`config.mk`:
```
export PLATFORM = asap7
export DESIGN_NAME = cmd_sched
export DESIGN_NICKNAME = d
export VERILOG_FILES = /design/src/rtl/emu_cmd_pkg.sv /design/src/rtl/cmd_sync_timer.sv /design/src/rtl/cmd_sched.sv
export SDC_FILE = /design/constraint.sdc
export NUM_CORES = 1
export LEC_CHECK = 0
export ABC_AREA = 1
export BUFFER_PORTS_ARGS = -buffer_cell BUFx4_ASAP7_75t_R
export CAP_MARGIN = 20
export CORE_MARGIN = 1
export CORE_UTILIZATION = 52
export CORNER = BC
export CTS_BUF_LIST = BUFx4_ASAP7_75t_R
export CTS_CLUSTER_DIAMETER = 15
export CTS_CLUSTER_SIZE = 16
export DETAILED_ROUTE_END_ITERATION = 10
export MAX_ROUTING_LAYER = M5
export PLACE_DENSITY = 0.86
export SLEW_MARGIN = 40
export SYNTH_ARGS = -nofsm -noshare
export SYNTH_HDL_FRONTEND = slang
export SYNTH_SLANG_ARGS = --single-unit
```
`constraint.sdc`:
```
# times in ps, capacitances in fF
create_clock -name clk40 -period 210 [get_ports clk40]
set_input_delay 10.5 -clock clk40 [delete_from_list [all_inputs] [get_ports clk40]]
set_output_delay 10.5 -clock clk40 [all_outputs]
set_load 0.5 [all_outputs]
```
`src/rtl/emu_cmd_pkg.sv`:
```
// Shared definitions for the clk40 command frame scheduler: fixed frame
// words, the frame_src encoding, FSM state encoding and the per-slot grant
// vector.
package emu_cmd_pkg;

    // Frame words written when the scheduler itself originates the frame.
    localparam logic [15:0] SYNC_WORD = 16'h817E;
    localparam logic [15:0] IDLE_WORD = 16'h6969;

    // Source tag that travels with each registered frame on frame_src.
    typedef enum logic [2:0] {
        SRC_NONE = 3'd0,
        SRC_SYNC = 3'd1,
        SRC_TRIG = 3'd2,
        SRC_A    = 3'd3,
        SRC_B    = 3'd4,
        SRC_IDLE = 3'd5
    } frame_src_e;

    // ARB: A and B compete round-robin.
    // BURST_A / BURST_B: one requester owns the command path until its
    // last frame transfers.
    typedef enum logic [1:0] {
        ST_ARB     = 2'd0,
        ST_BURST_A = 2'd1,
        ST_BURST_B = 2'd2
    } sched_state_e;

    // Round-robin pointer: names the requester that was served most
    // recently, so the other one wins the next tie.
    typedef enum logic {
        RR_A = 1'b0,
        RR_B = 1'b1
    } rr_e;

    // One-hot slot grant; at most one field is set in any cycle.
    typedef struct packed {
        logic sync;
        logic trig;
        logic a;
        logic b;
        logic idle;
    } grant_t;

endpackage

```
`src/rtl/cmd_sync_timer.sv`:
```
// Saturating counter of non-sync frames issued since the last sync frame.
// It comes out of reset saturated, so the first frame after reset is a sync.
// It never wraps: once it reaches SYNC_INTERVAL it holds there until a sync
// frame clears it.
module cmd_sync_timer
    import emu_cmd_pkg::*;
#(
    parameter int SYNC_INTERVAL = 32
) (
    input  logic clk40,
    input  logic rst_n,
    input  logic inc_i,   // a non-sync frame is issued this slot
    input  logic clr_i,   // a sync frame is issued this slot
    output logic due_o    // a sync frame must take the next open slot
);

    localparam int CW = $clog2(SYNC_INTERVAL + 1);
    localparam logic [CW-1:0] CNT_MAX = CW'(SYNC_INTERVAL);

    logic [CW-1:0] cnt_q;
    logic [CW-1:0] cnt_d;

    assign due_o = (cnt_q == CNT_MAX);

    // Next count: a clear wins over an increment; increments stop at CNT_MAX.
    always_comb begin
        cnt_d = cnt_q;
        if (clr_i) begin
            cnt_d = '0;
        end else if (inc_i && !due_o) begin
            cnt_d = cnt_q + CW'(1);
        end
    end

    // Counter register; reset preloads the saturated value.
    always_ff @(posedge clk40) begin
        if (!rst_n) begin
            cnt_q <= CNT_MAX;
        end else begin
            cnt_q <= cnt_d;
        end
    end

endmodule

```
`src/rtl/cmd_sched.sv`:
```
// Frame scheduler in front of the command_out FIFO (clk40 domain).
// Each slot it picks at most one 16-bit frame from: the periodic sync
// frame, the trigger requester, command requesters A (host) and
// B (auto-calibration), or idle fill. The chosen frame is registered onto
// datain/wr_cmd one cycle later.
//
// Handshake: every requester x follows valid/ready. x_ready is a
// combinational grant, high only in the cycle the slot goes to x; a frame
// transfers on the clk40 edge where x_valid && x_ready. Requesters hold
// x_data (and x_last) stable while x_valid is high. No ready is raised
// while fifo_full is high or while rst_n is low.
//
// The FIFO must assert fifo_full with at least one free entry left, since
// the write decided in the previous slot may already be in flight when
// full is sampled.
module cmd_sched
    import emu_cmd_pkg::*;
#(
    parameter int   SYNC_INTERVAL = 32,
    parameter logic IDLE_FILL     = 1'b1
) (
    input  logic        clk40,
    input  logic        rst_n,

    input  logic        trig_valid,
    input  logic [15:0] trig_data,
    output logic        trig_ready,

    input  logic        a_valid,
    input  logic [15:0] a_data,
    input  logic        a_last,
    output logic        a_ready,

    input  logic        b_valid,
    input  logic [15:0] b_data,
    input  logic        b_last,
    output logic        b_ready,

    input  logic        fifo_full,
    output logic        wr_cmd,
    output logic [15:0] datain,
    output logic [2:0]  frame_src,
    output logic        burst_active
);

    sched_state_e state_q;
    sched_state_e state_d;
    rr_e          rr_q;
    rr_e          rr_d;

    grant_t       gnt;
    logic         pick_a;
    logic         pick_b;
    logic         slot_open;
    logic         sync_due;
    logic         issue;

    logic [15:0]  frame_d;
    frame_src_e   src_d;

    logic         wr_cmd_q;
    logic [15:0]  datain_q;
    frame_src_e   src_q;

    // A slot can be used only out of reset and with FIFO headroom.
    assign slot_open = rst_n && !fifo_full;

    cmd_sync_timer #(
        .SYNC_INTERVAL (SYNC_INTERVAL)
    ) u_sync_timer (
        .clk40 (clk40),
        .rst_n (rst_n),
        .inc_i (gnt.trig | gnt.a | gnt.b | gnt.idle),
        .clr_i (gnt.sync),
        .due_o (sync_due)
    );

    // State register: FSM state and round-robin pointer.
    always_ff @(posedge clk40) begin
        if (!rst_n) begin
            state_q <= ST_ARB;
            rr_q    <= RR_A;
        end else begin
            state_q <= state_d;
            rr_q    <= rr_d;
        end
    end

    // Next-state: enter a burst on a non-last command frame, leave it on the
    // owner's last frame. The pointer records whoever was served last.
    always_comb begin
        state_d = state_q;
        rr_d    = rr_q;
        case (state_q)
            ST_ARB: begin
                if (gnt.a) begin
                    rr_d    = RR_A;
                    state_d = a_last ? ST_ARB : ST_BURST_A;
                end else if (gnt.b) begin
                    rr_d    = RR_B;
                    state_d = b_last ? ST_ARB : ST_BURST_B;
                end
            end
            ST_BURST_A: begin
                if (gnt.a && a_last) begin
                    state_d = ST_ARB;
                end
            end
            ST_BURST_B: begin
                if (gnt.b && b_last) begin
                    state_d = ST_ARB;
                end
            end
            default: begin
                state_d = ST_ARB;
            end
        endcase
    end

    // Outputs of the FSM: which command requester is eligible in this state,
    // then the fixed slot priority sync > trig > command > idle.
    always_comb begin
        pick_a = 1'b0;
        pick_b = 1'b0;
        case (state_q)
            ST_ARB: begin
                if (a_valid && b_valid) begin
                    // Tie: the requester not served most recently wins.
                    pick_a = (rr_q == RR_B);
                    pick_b = (rr_q == RR_A);
                end else begin
                    pick_a = a_valid;
                    pick_b = b_valid;
                end
            end
            ST_BURST_A: pick_a = a_valid;
            ST_BURST_B: pick_b = b_valid;
            default: begin
                pick_a = 1'b0;
                pick_b = 1'b0;
            end
        endcase

        gnt = '0;
        if (slot_open) begin
            if (sync_due) begin
                gnt.sync = 1'b1;
            end else if (trig_valid) begin
                gnt.trig = 1'b1;
            end else if (pick_a) begin
                gnt.a = 1'b1;
            end else if (pick_b) begin
                gnt.b = 1'b1;
            end else if (IDLE_FILL) begin
                gnt.idle = 1'b1;
            end
        end
    end

    assign trig_ready   = gnt.trig;
    assign a_ready      = gnt.a;
    assign b_ready      = gnt.b;
    assign burst_active = (state_q == ST_BURST_A) || (state_q == ST_BURST_B);
    assign issue        = gnt.sync | gnt.trig | gnt.a | gnt.b | gnt.idle;

    // Frame mux: data word and source tag for the granted source.
    always_comb begin
        frame_d = datain_q;
        src_d   = SRC_NONE;
        if (gnt.sync) begin
            frame_d = SYNC_WORD;
            src_d   = SRC_SYNC;
        end else if (gnt.trig) begin
            frame_d = trig_data;
            src_d   = SRC_TRIG;
        end else if (gnt.a) begin
            frame_d = a_data;
            src_d   = SRC_A;
        end else if (gnt.b) begin
            frame_d = b_data;
            src_d   = SRC_B;
        end else if (gnt.idle) begin
            frame_d = IDLE_WORD;
            src_d   = SRC_IDLE;
        end
    end

    // Output register: one-cycle latency to the FIFO; datain holds when idle.
    always_ff @(posedge clk40) begin
        if (!rst_n) begin
            wr_cmd_q <= 1'b0;
            datain_q <= 16'h0000;
            src_q    <= SRC_NONE;
        end else begin
            wr_cmd_q <= issue;
            src_q    <= src_d;
            if (issue) begin
                datain_q <= frame_d;
            end
        end
    end

    assign wr_cmd    = wr_cmd_q;
    assign datain    = datain_q;
    assign frame_src = src_q;

endmodule

```
# [After elaboration in Yosys (flattened, before gate mapping)]
# Cells that the tools add are included.
[classes] add_sub_neg=1 eq_ne=6 mux=34 n_bitwise=9 reduce_logical=17
[op_table] operator="two-way mux 16 bit" count=5
[op_table] operator="two-way mux 2 bit" count=8
[op_table] operator="two-way mux 6 bit" count=2
[op_table] operator="two-way mux 1 bit" count=11
[op_table] operator="two-way mux 3 bit" count=3
[op_table] operator="bitwise OR 1 bit" count=7
[op_table] operator="adder 6 x 1 -> 6 bit, second input constant" count=1
[op_table] operator="equality test 6 bit, second input constant" count=1
[op_table] operator="case mux 2 bit (3 select lines)" count=1
[op_table] operator="logical AND 1 bit" count=5
[op_table] operator="two-way mux 5 bit" count=1
[op_table] operator="nonzero test 5 bit" count=1
[op_table] operator="two-way mux 4 bit" count=1
[op_table] operator="!= test 2 bit, second input constant" count=2
[op_table] operator="case mux 1 bit (2 select lines)" count=2
[op_table] operator="AND reduction 2 bit" count=2
[op_table] operator="nonzero test 2 bit" count=2
[op_table] operator="OR reduction 4 bit" count=1
[op_table] operator="!= test 3 bit, second input constant" count=1
[op_table] operator="AND reduction 3 bit" count=1
[op_table] operator="equality test 2 x 1 -> 1 bit, second input constant" count=1
[op_table] operator="equality test 2 bit, second input constant" count=1
[op_table] operator="zero test 1 bit" count=2
[op_table] operator="zero test 2 bit" count=1
[op_table] operator="other kinds (3)" count=4
[word_totals] register_bits=29 input_bits=56 out_inout_bits=24 wordCells=76

# [Depth between registers and ports, before layout]
# Gate-level depths: netlist of the first run.
[logic_depth] depth_word=14 depth_mapped=10 mapped_depth_nobuf=9

# [Hierarchy]
# A second synthesis of the first run with hierarchy kept.
[hier_totals] cells_unflattened=216 hier_area_um2=25.530
[by_module_without_submodules] module="cmd_sched" instances=1 cells_each=174 area_per_inst_um2=20.325 seq_area_each_um2=6.707
[by_module_without_submodules] module="cmd_sync_timer" instances=1 cells_each=42 area_per_inst_um2=5.205 seq_area_each_um2=1.750

# [Worst setup path before layout of the first run]
# Ideal clock, no wire load.
[synth_path] path_type="reg-to-reg" startpoint="reg u_sync_timer.cnt_q[0]" endpoint="reg datain_q[13], in the netlist datain[13]" setup_time_ps=14.0 arrival_ps=169.1 required_time_ps=196.0 slack_ps=26.9 stages_incl_launch_ff=9 n_path_buf=1 synth_period_minus_slack_ps=183.1 cell_sequence="DFFHQNx1 AND2x2 NAND2x1 OAI21x1 NOR2x2 BUFx6f AO21x1 OAI21x1 AOI21x1"
[synth_between] elab_cells_between_ends=14 classes_between="eq/ne (1); mux (7); bitwise (4); reduce/logical (2)"
[synth_rtl] item="start: declaration" line="cmd_sync_timer.sv:20" rtl="logic [CW-1:0] cnt_q;"
[synth_rtl] item="start signal: assignment" line="cmd_sync_timer.sv:40" rtl="cnt_q <= cnt_d;"
[synth_rtl] item="equality test 6 bit (*)" line="cmd_sync_timer.sv:23" rtl="assign due_o = (cnt_q == CNT_MAX);"
[synth_rtl] item="two-way mux 4 bit (*)" line="cmd_sched.sv:146" rtl="if (sync_due) begin"
[synth_rtl] item="two-way mux 5 bit (*)" line="cmd_sched.sv:145" rtl="if (slot_open) begin"
[synth_rtl] item="via a_ready" line="cmd_sched.sv:32" rtl="output logic a_ready,"
[synth_rtl] item="bitwise OR 1 bit (3 in series)" line="cmd_sched.sv:164" rtl="assign issue = gnt.sync | gnt.trig | gnt.a | gnt.b | gnt.idle;"
[synth_rtl] item="AND reduction 2 bit (no line)"
[synth_rtl] item="end signal: assignment" line="cmd_sched.sv:198" rtl="datain_q <= frame_d;"
[synth_rtl] item="end: declaration" line="cmd_sched.sv:62" rtl="logic [15:0] datain_q;"
# Mark *: on every way through the listed nets, which the timed path passes. The rest lies on a longest branch.
# A chain may end at the register's enable or synchronous reset.

# [Final worst setup path of the first run]
[layout_path] startpoint="reg u_sync_timer.cnt_q[2]" endpoint="reg datain_q[6], in the netlist datain[6]"
[layout_between] elab_chain_len=8 elab_cells_between_ends=14 classes_between="eq/ne (1); mux (7); bitwise (4); reduce/logical (2)"
[layout_lines] item="equality test 6 bit (*)" line="cmd_sync_timer.sv:23"
[layout_lines] item="two-way mux 1 bit or two-way mux 4 bit (tied branches)" line="cmd_sched.sv:146"
[layout_lines] item="two-way mux 5 bit (*)" line="cmd_sched.sv:145"
[layout_lines] item="bitwise OR 1 bit (4 in series)" line="cmd_sched.sv:164"
[layout_lines] item="AND reduction 2 bit (no line)"
# Mark *: on every way between the ends. The rest lies on a longest branch, timed or not.

==> impl_metrics.csv, run 1 <==
group,metric,value,unit
sta,post-route-min-period,204.7,ps
die,io-pin-count,80,
detailed_routing,first_pass_iters,3,
detailed_routing,ant_nets,0,
yosys,synthTopCellsByCount,"INVx1 (46), DFFHQNx1 (29), AO21x1 (24)",
yosys,synth_top_area_frac,0.3206,
finish,area_growth,47.38,%
power_and_ir_drop,powerDensity,14930,nW/um^2
critical_path,startpoint_type,"register",
finish,design_area,38.87,um^2
yosys,post-synth-top-count-cell,"INVx1",
sta,period_share,0.9750,
yosys,synth.distinct_cells,25,
critical_path,worst_ep_arrival_time,238,ps
detailed_routing,dr_total_vias,2390,
clock_network,insertion_delay,40,ps
die,die_h,9.121,um
global_route,grt_max_degree,17,
finish,regArea,8.456,um^2
yosys,syn-num-nets,291,
clock_network,cts.clk_slew.worst_paths,15,ps
die,core_area,49.66,um^2
die,rows,26,
place,dp_hpwl,496.5,um
sta,final-setup-viol-count,0,
yosys,avgSynthCellArea,0.1122,um^2
critical_path,crit_fanout,11,
sta,hold_viol,0,
sta,skew,2.293,ps
global_route,grt_overflow,0,
detailed_routing,wl_m4,70,um
clock_network,cts_tree,"done",
place,place.gp.congestion,0.5772,
clock_network,root_buffer,"BUFx4",
yosys,synth_largest_area_cell,"DFFHQNx1",
yosys,ys_async_sr_fraction,0,
place,place_area,35.62,um^2
global_route,grt_pass1_vias,2361,
yosys,ys.flop_type,"DFFHQNx1",
sta,slew_headroom,0.8435,
clock_network,cts_max_level,2,
sta,worst-slew-pin-transition,50.09,ps
yosys,yosysWarnings,1,
place,dpl_worst_slack,17.28,ps
sta,drv_slew,0,
finish,n_fill_cell,246,
power_and_ir_drop,p_total,580.5,uW
finish,n_antenna_cell,0,
clock_network,ctsLongestPathBuffers,2,
clock_network,cts_sinks,29,
detailed_routing,drc,0,
power_and_ir_drop,irDropWorstVdd,0.003045,V
critical_path,cp.required,243,ps
yosys,synth-seq-cells,29,
die,die_width,9.121,um
detailed_routing,drt-initial-drc-count,17,
yosys,yosysSeqAreaShare,0.3206,
detailed_routing,wl_per_cell,1.675,um
finish,multi_input_area,14.93,um^2
yosys,syn_area,26.38,um^2
sta,fmax,4.884,GHz
place,portBuffers,79,
clock_network,cts_inserted_buffers,5,
global_route,grt_pass1_wl,1085,um
sta,fin_ws,5.252,ps
yosys,synth.area.top_cells,"DFFHQNx1 (32%), AO21x1 (8.0%), INVx1 (7.6%)",
power_and_ir_drop,leakage,26.34,nW
detailed_routing,viasPerCell,5.931,
finish,layoutNonFillerInstCount,403,
run_status,status,"finished, final reports clean",
detailed_routing,wirelength,675,um
finish,fin_nets,406,
detailed_routing,m2Wirelength,248,um
yosys,postSynthCellCount,235,
place,place_inst,363,
job,maxCapViolCount,0,
min_path,hold_class,"primary input to register",
critical_path,critPathKind,"register to register",
finish,drive_above_1_share,0.4473,
sta,setup-tns-final,0,ps
global_route,grt_usage,0.1343,
die,dieArea,83.19,um^2
critical_path,crit_path_end_kind,"register",
detailed_routing,routed-wl-m3,319,um
die,initial_core_util,0.5311,
==> through the flow <==
stage | util | hold slack (ps)
2_1_floorplan | - | 12.82
5_1_grt | 0.7827 | 0.7006
4_1_cts | 0.7710 | 0.09589
3_3_place_gp | 0.7173 | 31.46
6_report | 0.7827 | 1.586
3_5_place_dp | 0.7173 | 31.50
==> metal layers <==
layer / track usage / share of wire / vias to the layer above
M4: 0.03352 / 0.10 / 37
M3: 0.2046 / 0.47 / 174
M1: - / - / 982
M2: 0.2144 / 0.37 / 1197
M5: 0.05205 / 0.052 / 0
M7: - / 0 / -
M6: - / 0 / 0
==> cells in the final DEF, fill, tap and decap left out <==
master / n
OR5x1: 1
INVx1: 46
BUFx4f: 1
NAND2x2: 3
BUFx2: 24
DFFHQNx1: 29
INVx2: 5
BUFx4: 84
OR3x1: 1
NAND2x1: 19
AND2x2: 10
BUFx6f: 1
NOR2x1: 17
NOR2x2: 5
AOI21x1: 13
OA22x2: 1
BUFx3: 11
AND3x1: 21
AOI22x1: 4
AO21x1: 24
OAI21x1: 13
NAND3x1: 1
OR4x1: 5
XOR2x2: 1
INVx6: 1
OR2x2: 1
OA21x2: 9
==> cell families after synthesis <==
kind of cell,Yosys count,synth area share
simple gates,84,0.3029
compound gates,64,0.2570
buf+inv,57,0.1133
flops,29,0.3206
xor+xnor,1,0.006081
==> state kept, by name, summed over array words and instances, names as in the netlist <==
signal              flops
wr_cmd                  1
state_q                 2
rr_q                    1
u_sync_timer.cnt_q      6
datain                 16
frame_src               3
==> worst max-delay path, stage by stage, from the launching register on <==
cell and delay, ps:
DFFHQNx1 46, INVx1 13, NOR2x1 10, NAND2x1 14
OAI21x1 21, BUFx3 19, NOR2x2 11, BUFx6f 18
AO21x1 19, AOI21x1 10, BUFx2 14
==> where the power goes <==
part           switching, mW  total (mW)  internal, mW
Clock                 0.0738       0.145        0.0710
Combinational         0.0896       0.197         0.108
Sequential           0.00751       0.238         0.231
Total                  0.171       0.580         0.410
==> layout make-up <==
cell class | count | share of cell area
repair buffers | 115 | 0.2813
well taps | 52 | 0.03901
flip-flops and latches | 29 | 0.2176
clock buffers | 6 | 0.01575
clock inverters | 2 | 0.003001
inverters | 50 | 0.05926
multi-input cells | 149 | 0.3841
==> repair_timing <==
item | in CTS | in global routing
setup buffers | 3 | 6
gates resized for setup | 0 | 3
hold buffers | 23 | 1
endpoints found under the hold margin | 11 | 1
pin swaps | 3 | 2
setup endpoints to repair | 3 | 2
==> worst paths after layout <==
| path | start | end | depth (start not counted) | slack, ps |
|---|---|---|---|---|
| setup reg to reg | u_sync_timer.cnt_q[2] | datain[6] | 10 | 5 |
| setup / recovery | u_sync_timer.cnt_q[2] | datain[6] | 10 | 5 |
| hold / removal | a_data[0] | datain[0] | 4 | 2 |
| hold reg to reg | datain[13] | datain[13] | 3 | 47 |
(Power assumes the default switching activity.)
==> inputs of run 2 (changes only) <==
Settings changed: GPL_TIMING_DRIVEN set to 0, PLACE_DENSITY 0.86 to 0.85.
==> impl_metrics.csv, run 2 (same netlist as run 1, synthesis figures left out) <==
group,metric,value,unit
global_route,grt_usage,0.1307,
critical_path,critPathKind,"register to output port",
clock_network,cts_max_level,2,
clock_network,root_buffer,"BUFx4",
finish,fin_nets,414,
power_and_ir_drop,leakage,27.22,nW
finish,design_area,39.67,um^2
sta,skew,1.804,ps
critical_path,r2r_cells,11,
place,dp_hpwl,503.4,um
clock_network,cts.clk_slew.worst_paths,15,ps
finish,drive_above_1_share,0.4680,
critical_path,worst_ep_arrival_time,194,ps
detailed_routing,ant_nets,0,
sta,hold_viol,0,
detailed_routing,dr_total_vias,2391,
finish,layoutNonFillerInstCount,411,
min_path,hold_class,"primary input to register",
finish,largest_register_ffs,16,
detailed_routing,wl_per_cell,1.637,um
critical_path,cp.required,200,ps
place,place.gp.congestion,0.5726,
finish,regArea,8.471,um^2
clock_network,cts_inserted_buffers,5,
die,dieArea,83.19,um^2
clock_network,cts_sinks,29,
die,rows,26,
power_and_ir_drop,powerDensity,14870,nW/um^2
sta,worst_hold_slack,0.4639,ps
finish,n_fill_cell,249,
place,portBuffers,78,
clock_network,cts_tree,"done",
clock_network,insertion_delay,40,ps
critical_path,slowest_stage,"DFFHQNx1",
die,die_h,9.121,um
sta,final-setup-viol-count,0,
global_route,grt_pass1_wl,1077,um
min_path,hold_path_depth,4,
finish,final_common_cell,"BUFx4",
detailed_routing,first_pass_iters,4,
global_route,grt_pass1_vias,2364,
finish,area_growth,50.42,%
finish,multi_input_area,14.93,um^2
power_and_ir_drop,irDropWorstVdd,0.003345,V
die,initial_core_util,0.5311,
critical_path,startpoint_type,"register",
sta,rsz0062_at_grt,"no",
critical_path,crit_path_end_kind,"output port",
sta,drv_slew,0,
detailed_routing,drt-initial-drc-count,32,
global_route,grt_max_degree,11,
detailed_routing,wirelength,673,um
finish,layout_common_cells,"BUFx4 (84), INVx1 (44), DFFHQNx1 (28), BUFx2 (27), AO21x1 (24)",
sta,slew_headroom,0.8139,
detailed_routing,viasPerCell,5.818,
critical_path,path_cells,"INVx1, NOR2x1, NAND2x1, OAI21x1, NOR2x2, BUFx6f, BUFx4",
finish,post-route-util,0.7989,
sta,period_share,0.9746,
sta,worst-slew-pin-transition,59.56,ps
finish,n_antenna_cell,0,
die,core_area,49.66,um^2
place,place_inst,365,
die,io-pin-count,80,
critical_path,crit_fanout,10,
job,maxCapViolCount,0,
place,place_area,35.85,um^2
detailed_routing,drc,0,
sta,post-route-min-period,204.7,ps
clock_network,ctsLongestPathBuffers,2,
critical_path,slowest_delay,40,ps
sta,fmax,4.886,GHz
run_status,status,"finished, final reports clean",
die,die_width,9.121,um
global_route,grt_overflow,0,
power_and_ir_drop,p_total,589.8,uW
[run 2: cell types whose count changed in the layout (fill, tap and decap cells not counted), sizes merged]
cell	change
BUF	+8
[run 2: critical path: cells and delay by family (launching register included)]
kind | cells | cell delay, ps
compound gates | 1 | 23
buf+inv | 3 | 50
flops | 1 | 40
simple gates | 3 | 38
[run 2: layout make-up]
type                    instances  share of cell area
clock inverters                 2            0.003308
clock buffers                   6             0.01544
repair buffers                116              0.2756
flip-flops and latches         29              0.2135
inverters                      50             0.05880
well taps                      52             0.03822
multi-input cells             149              0.3763
plain buffers                   7             0.01874
[run 2: stage by stage]
step	worst slack, ps	setup TNS [ps]
after floorplan	26.90	0
after global placement	15.98	0
after detailed placement	14.15	0
after CTS	-4.753	-4.753
after global routing	0.1348	0
final	5.337	0
[run 2: power by group]
part           internal (mW)  switching, mW
Sequential             0.231        0.00677
Combinational          0.113         0.0911
Clock                 0.0720         0.0764
[run 2: final timing paths]
| check | start | end | slack [ps] |
|---|---|---|---|
| worst min register to register | datain[13] | datain[13] | 46 |
| worst min-delay path | a_data[0] | datain[0] | 0.5 |
| worst max-delay path | u_sync_timer.cnt_q[2] | b_ready | 5 |
| worst max register to register | state_q[1] | datain[13] | 10 |
[run 2: routing by layer]
layer / global-route usage / up-vias / wire (um)
M1: - / 998 / -
M7: - / - / 0
M3: 0.2098 / 162 / 334
M5: 0.04304 / 0 / 34
M6: - / 0 / 0
M2: 0.1847 / 1194 / 223
M4: 0.05268 / 37 / 81
[run 2: what timing repair did]
item                       4_1_cts  5_1_grt
resized for setup                1        4
hold buffers                    24        0
setup endpoints to repair        3        3
pin swaps                        1        3
hold endpoints to repair        10        0
setup buffers                    9        5
==> inputs of run 3 (changes only) <==
Settings changed: ABC_AREA 1 to unset, CORE_UTILIZATION 52 to 50.
==> impl_metrics.csv, run 3 <==
group,metric,value,unit
run_status,status,"finished, final reports clean",
finish,largest_register_ffs,16,
critical_path,crit_fanout,10,
yosys,postSynthCellCount,176,
die,initial_core_util,0.5239,
sta,skew,1.950,ps
clock_network,insertion_delay,39,ps
yosys,yosysWarnings,1,
yosys,synthTopCellsByCount,"DFFHQNx1 (29), INVx1 (27), OA21x2 (24)",
die,core_area,43.39,um^2
yosys,synth.distinct_cells,35,
global_route,grt_pass1_wl,959,um
place,dp_hpwl,483.1,um
finish,drive_above_1_share,0.6189,
detailed_routing,first_pass_iters,4,
min_path,holdCritStartpoint,"a_data[12]",
clock_network,root_buffer,"BUFx4",
yosys,synth.area.top_cells,"DFFHQNx1 (37%), OA21x2 (11%), AO221x1 (7.1%)",
detailed_routing,drt-initial-drc-count,56,
power_and_ir_drop,irDropWorstVdd,0.003709,V
global_route,grtUsagem3,0.1944,
detailed_routing,viasPerCell,6.503,
sta,rsz0062_at_grt,"no",
clock_network,cts_tree,"done",
clock_network,ctsLongestPathBuffers,2,
critical_path,crit_path_end_kind,"output port",
finish,n_antenna_cell,0,
global_route,grt_pass1_vias,2033,
finish,layout_common_cells,"BUFx4 (84), INVx1 (27), DFFHQNx1 (26), OA21x2 (24), BUFx3 (20)",
job,maxCapViolCount,0,
detailed_routing,wirelength,614,um
clock_network,cts_sinks,29,
detailed_routing,ant_nets,0,
global_route,busiest_layer,"M2",
yosys,post-synth-top-count-cell,"DFFHQNx1",
die,dieArea,76.42,um^2
min_path,hold_class,"primary input to register",
detailed_routing,wl_per_cell,1.838,um
sta,slew_headroom,0.8399,
global_route,m2_usage,0.2078,
yosys,avgSynthCellArea,0.1291,um^2
min_path,hold_path_depth,3,
global_route,grt_overflow,0,
sta,hold_viol,0,
place,place.gp.congestion,0.5545,
critical_path,timing.rr.start,"u_sync_timer.cnt_q[3]",
die,io-pin-count,80,
sta,worst-slew-pin-transition,51.24,ps
detailed_routing,dr_total_vias,2172,
critical_path,cp.required,200,ps
min_path,hold_path_end,"datain[12]",
yosys,synth-seq-cells,29,
power_and_ir_drop,leakage,24.09,nW
yosys,syn_area,22.73,um^2
die,die_width,8.742,um
sta,period_share,0.9716,
critical_path,r2r-end,"datain[9]",
sta,post-route-min-period,204.0,ps
critical_path,r2r_cells,8,
critical_path,startpoint_type,"register",
finish,fin_nets,342,
yosys,ys_async_sr_fraction,0,
finish,final_common_cell,"BUFx4",
sta,fmax,4.901,GHz
global_route,grt_usage,0.1289,
critical_path,critPathKind,"register to output port",
sta,setup-tns-final,0,ps
yosys,ys.flop_type,"DFFHQNx1",
detailed_routing,drc,0,
yosys,synth_largest_area_cell,"DFFHQNx1",
finish,post-route-util,0.8118,
global_route,grt_max_degree,11,
power_and_ir_drop,powerDensity,15000,nW/um^2
yosys,yosysSeqAreaShare,0.3720,
place,portBuffers,79,
die,die_h,8.742,um
yosys,syn-num-nets,232,
sta,final-setup-viol-count,0,
sta,drv_slew,0,
yosys,synth_top_area_frac,0.3720,
die,rows,24,
global_route,grt_use_m4,0.03271,
sta,worst_hold_slack,3.355,ps
critical_path,worst_ep_arrival_time,194,ps
clock_network,cts.clk_slew.worst_paths,14,ps
finish,area_growth,54.97,%
clock_network,cts_inserted_buffers,5,
clock_network,cts_max_level,2,
critical_path,r2r_slack,11,ps
-- run 3: cell count changes after synthesis, sizes merged, moves of 13 or more --
cell	before	now
NAND2	22	7
INV	50	30
AO21	24	5
NOR2	22	2
OA21	9	24
AOI21	13	0
-- run 3: critical path: stages, from the launching register on --
cell and delay (ps):
DFFHQNx1 43, AND4x2 34, NAND3x2 13, AND3x4 25
BUFx6f 15, BUFx4 20
-- run 3: layout make-up --
cell class | count | area, um^2
clock buffer | 6 | 0.6124
tap | 48 | 1.400
multi-input combinational | 109 | 12.38
timing repair buffer | 103 | 10.09
fill | 213 | 8.165
buffer | 8 | 0.7582
inverter | 30 | 1.429
sequential | 29 | 8.500
clock inverter | 1 | 0.05832
-- run 3: logic make-up after synthesis --
| family | Yosys count | share of synthesized area |
|---|---|---|
| AO/OA/AOI/OAI | 56 | 0.2970 |
| AND/OR/NAND/NOR | 50 | 0.2136 |
| buffers and inverters | 38 | 0.09622 |
| flip-flops | 29 | 0.3720 |
| XOR/XNOR | 3 | 0.02117 |
-- run 3: per-stage QoR --
step | power [mW] | worst slack [ps] | std cells | cell area (um^2)
floorplan | 0.3102 | 18.37 | 176 | 22.73
global placement | 0.3750 | 7.435 | 303 | 32.19
detailed placement | 0.3763 | 5.902 | 303 | 32.19
CTS | 0.5172 | -6.730 | 319 | 33.90
global route | 0.5425 | 0.2432 | 334 | 35.23
finish | 0.5284 | 5.965 | 334 | 35.23
-- run 3: how the worst max path moves through the flow --
stage,start,to,slack (ps),cells after the start
6_report,u_sync_timer.cnt_q[3],a_ready,6,5
5_1_grt,u_sync_timer.cnt_q[3],a_ready,0.2,5
4_1_cts,u_sync_timer.cnt_q[3],b_ready,-7,6
3_5_place_dp,state_q[1],datain[4],6,7
3_3_place_gp,state_q[1],datain[4],7,7
2_1_floorplan,state_q[1],datain[2],18,7
-- run 3: power breakdown --
| group | switching (mW) | leakage (nW) | total, mW | internal [mW] |
|---|---|---|---|---|
| clock network | 0.0696 | 0.489 | 0.139 | 0.0696 |
| logic | 0.0579 | 18.8 | 0.159 | 0.102 |
| registers | 0.00453 | 4.81 | 0.230 | 0.225 |
-- run 3: what timing repair did --
action | 4_1_cts | 5_1_grt
hold buffers | 5 | 1
resized for setup | 5 | 2
pin swaps | 0 | 4
setup buffers | 4 | 14
endpoints found under the hold margin | 6 | 1
setup endpoints to repair | 3 | 2
-- run 3: routing by layer --
| metal | wire length, um | vias up | part of all wire |
|---|---|---|---|
| M1 | - | 854 | - |
| M2 | 215 | 1094 | 0.35 |
| M3 | 288 | 155 | 0.47 |
| M4 | 57 | 69 | 0.093 |
| M5 | 53 | 0 | 0.086 |
| M6 | 0 | 0 | 0 |
| M7 | 0 | - | 0 |
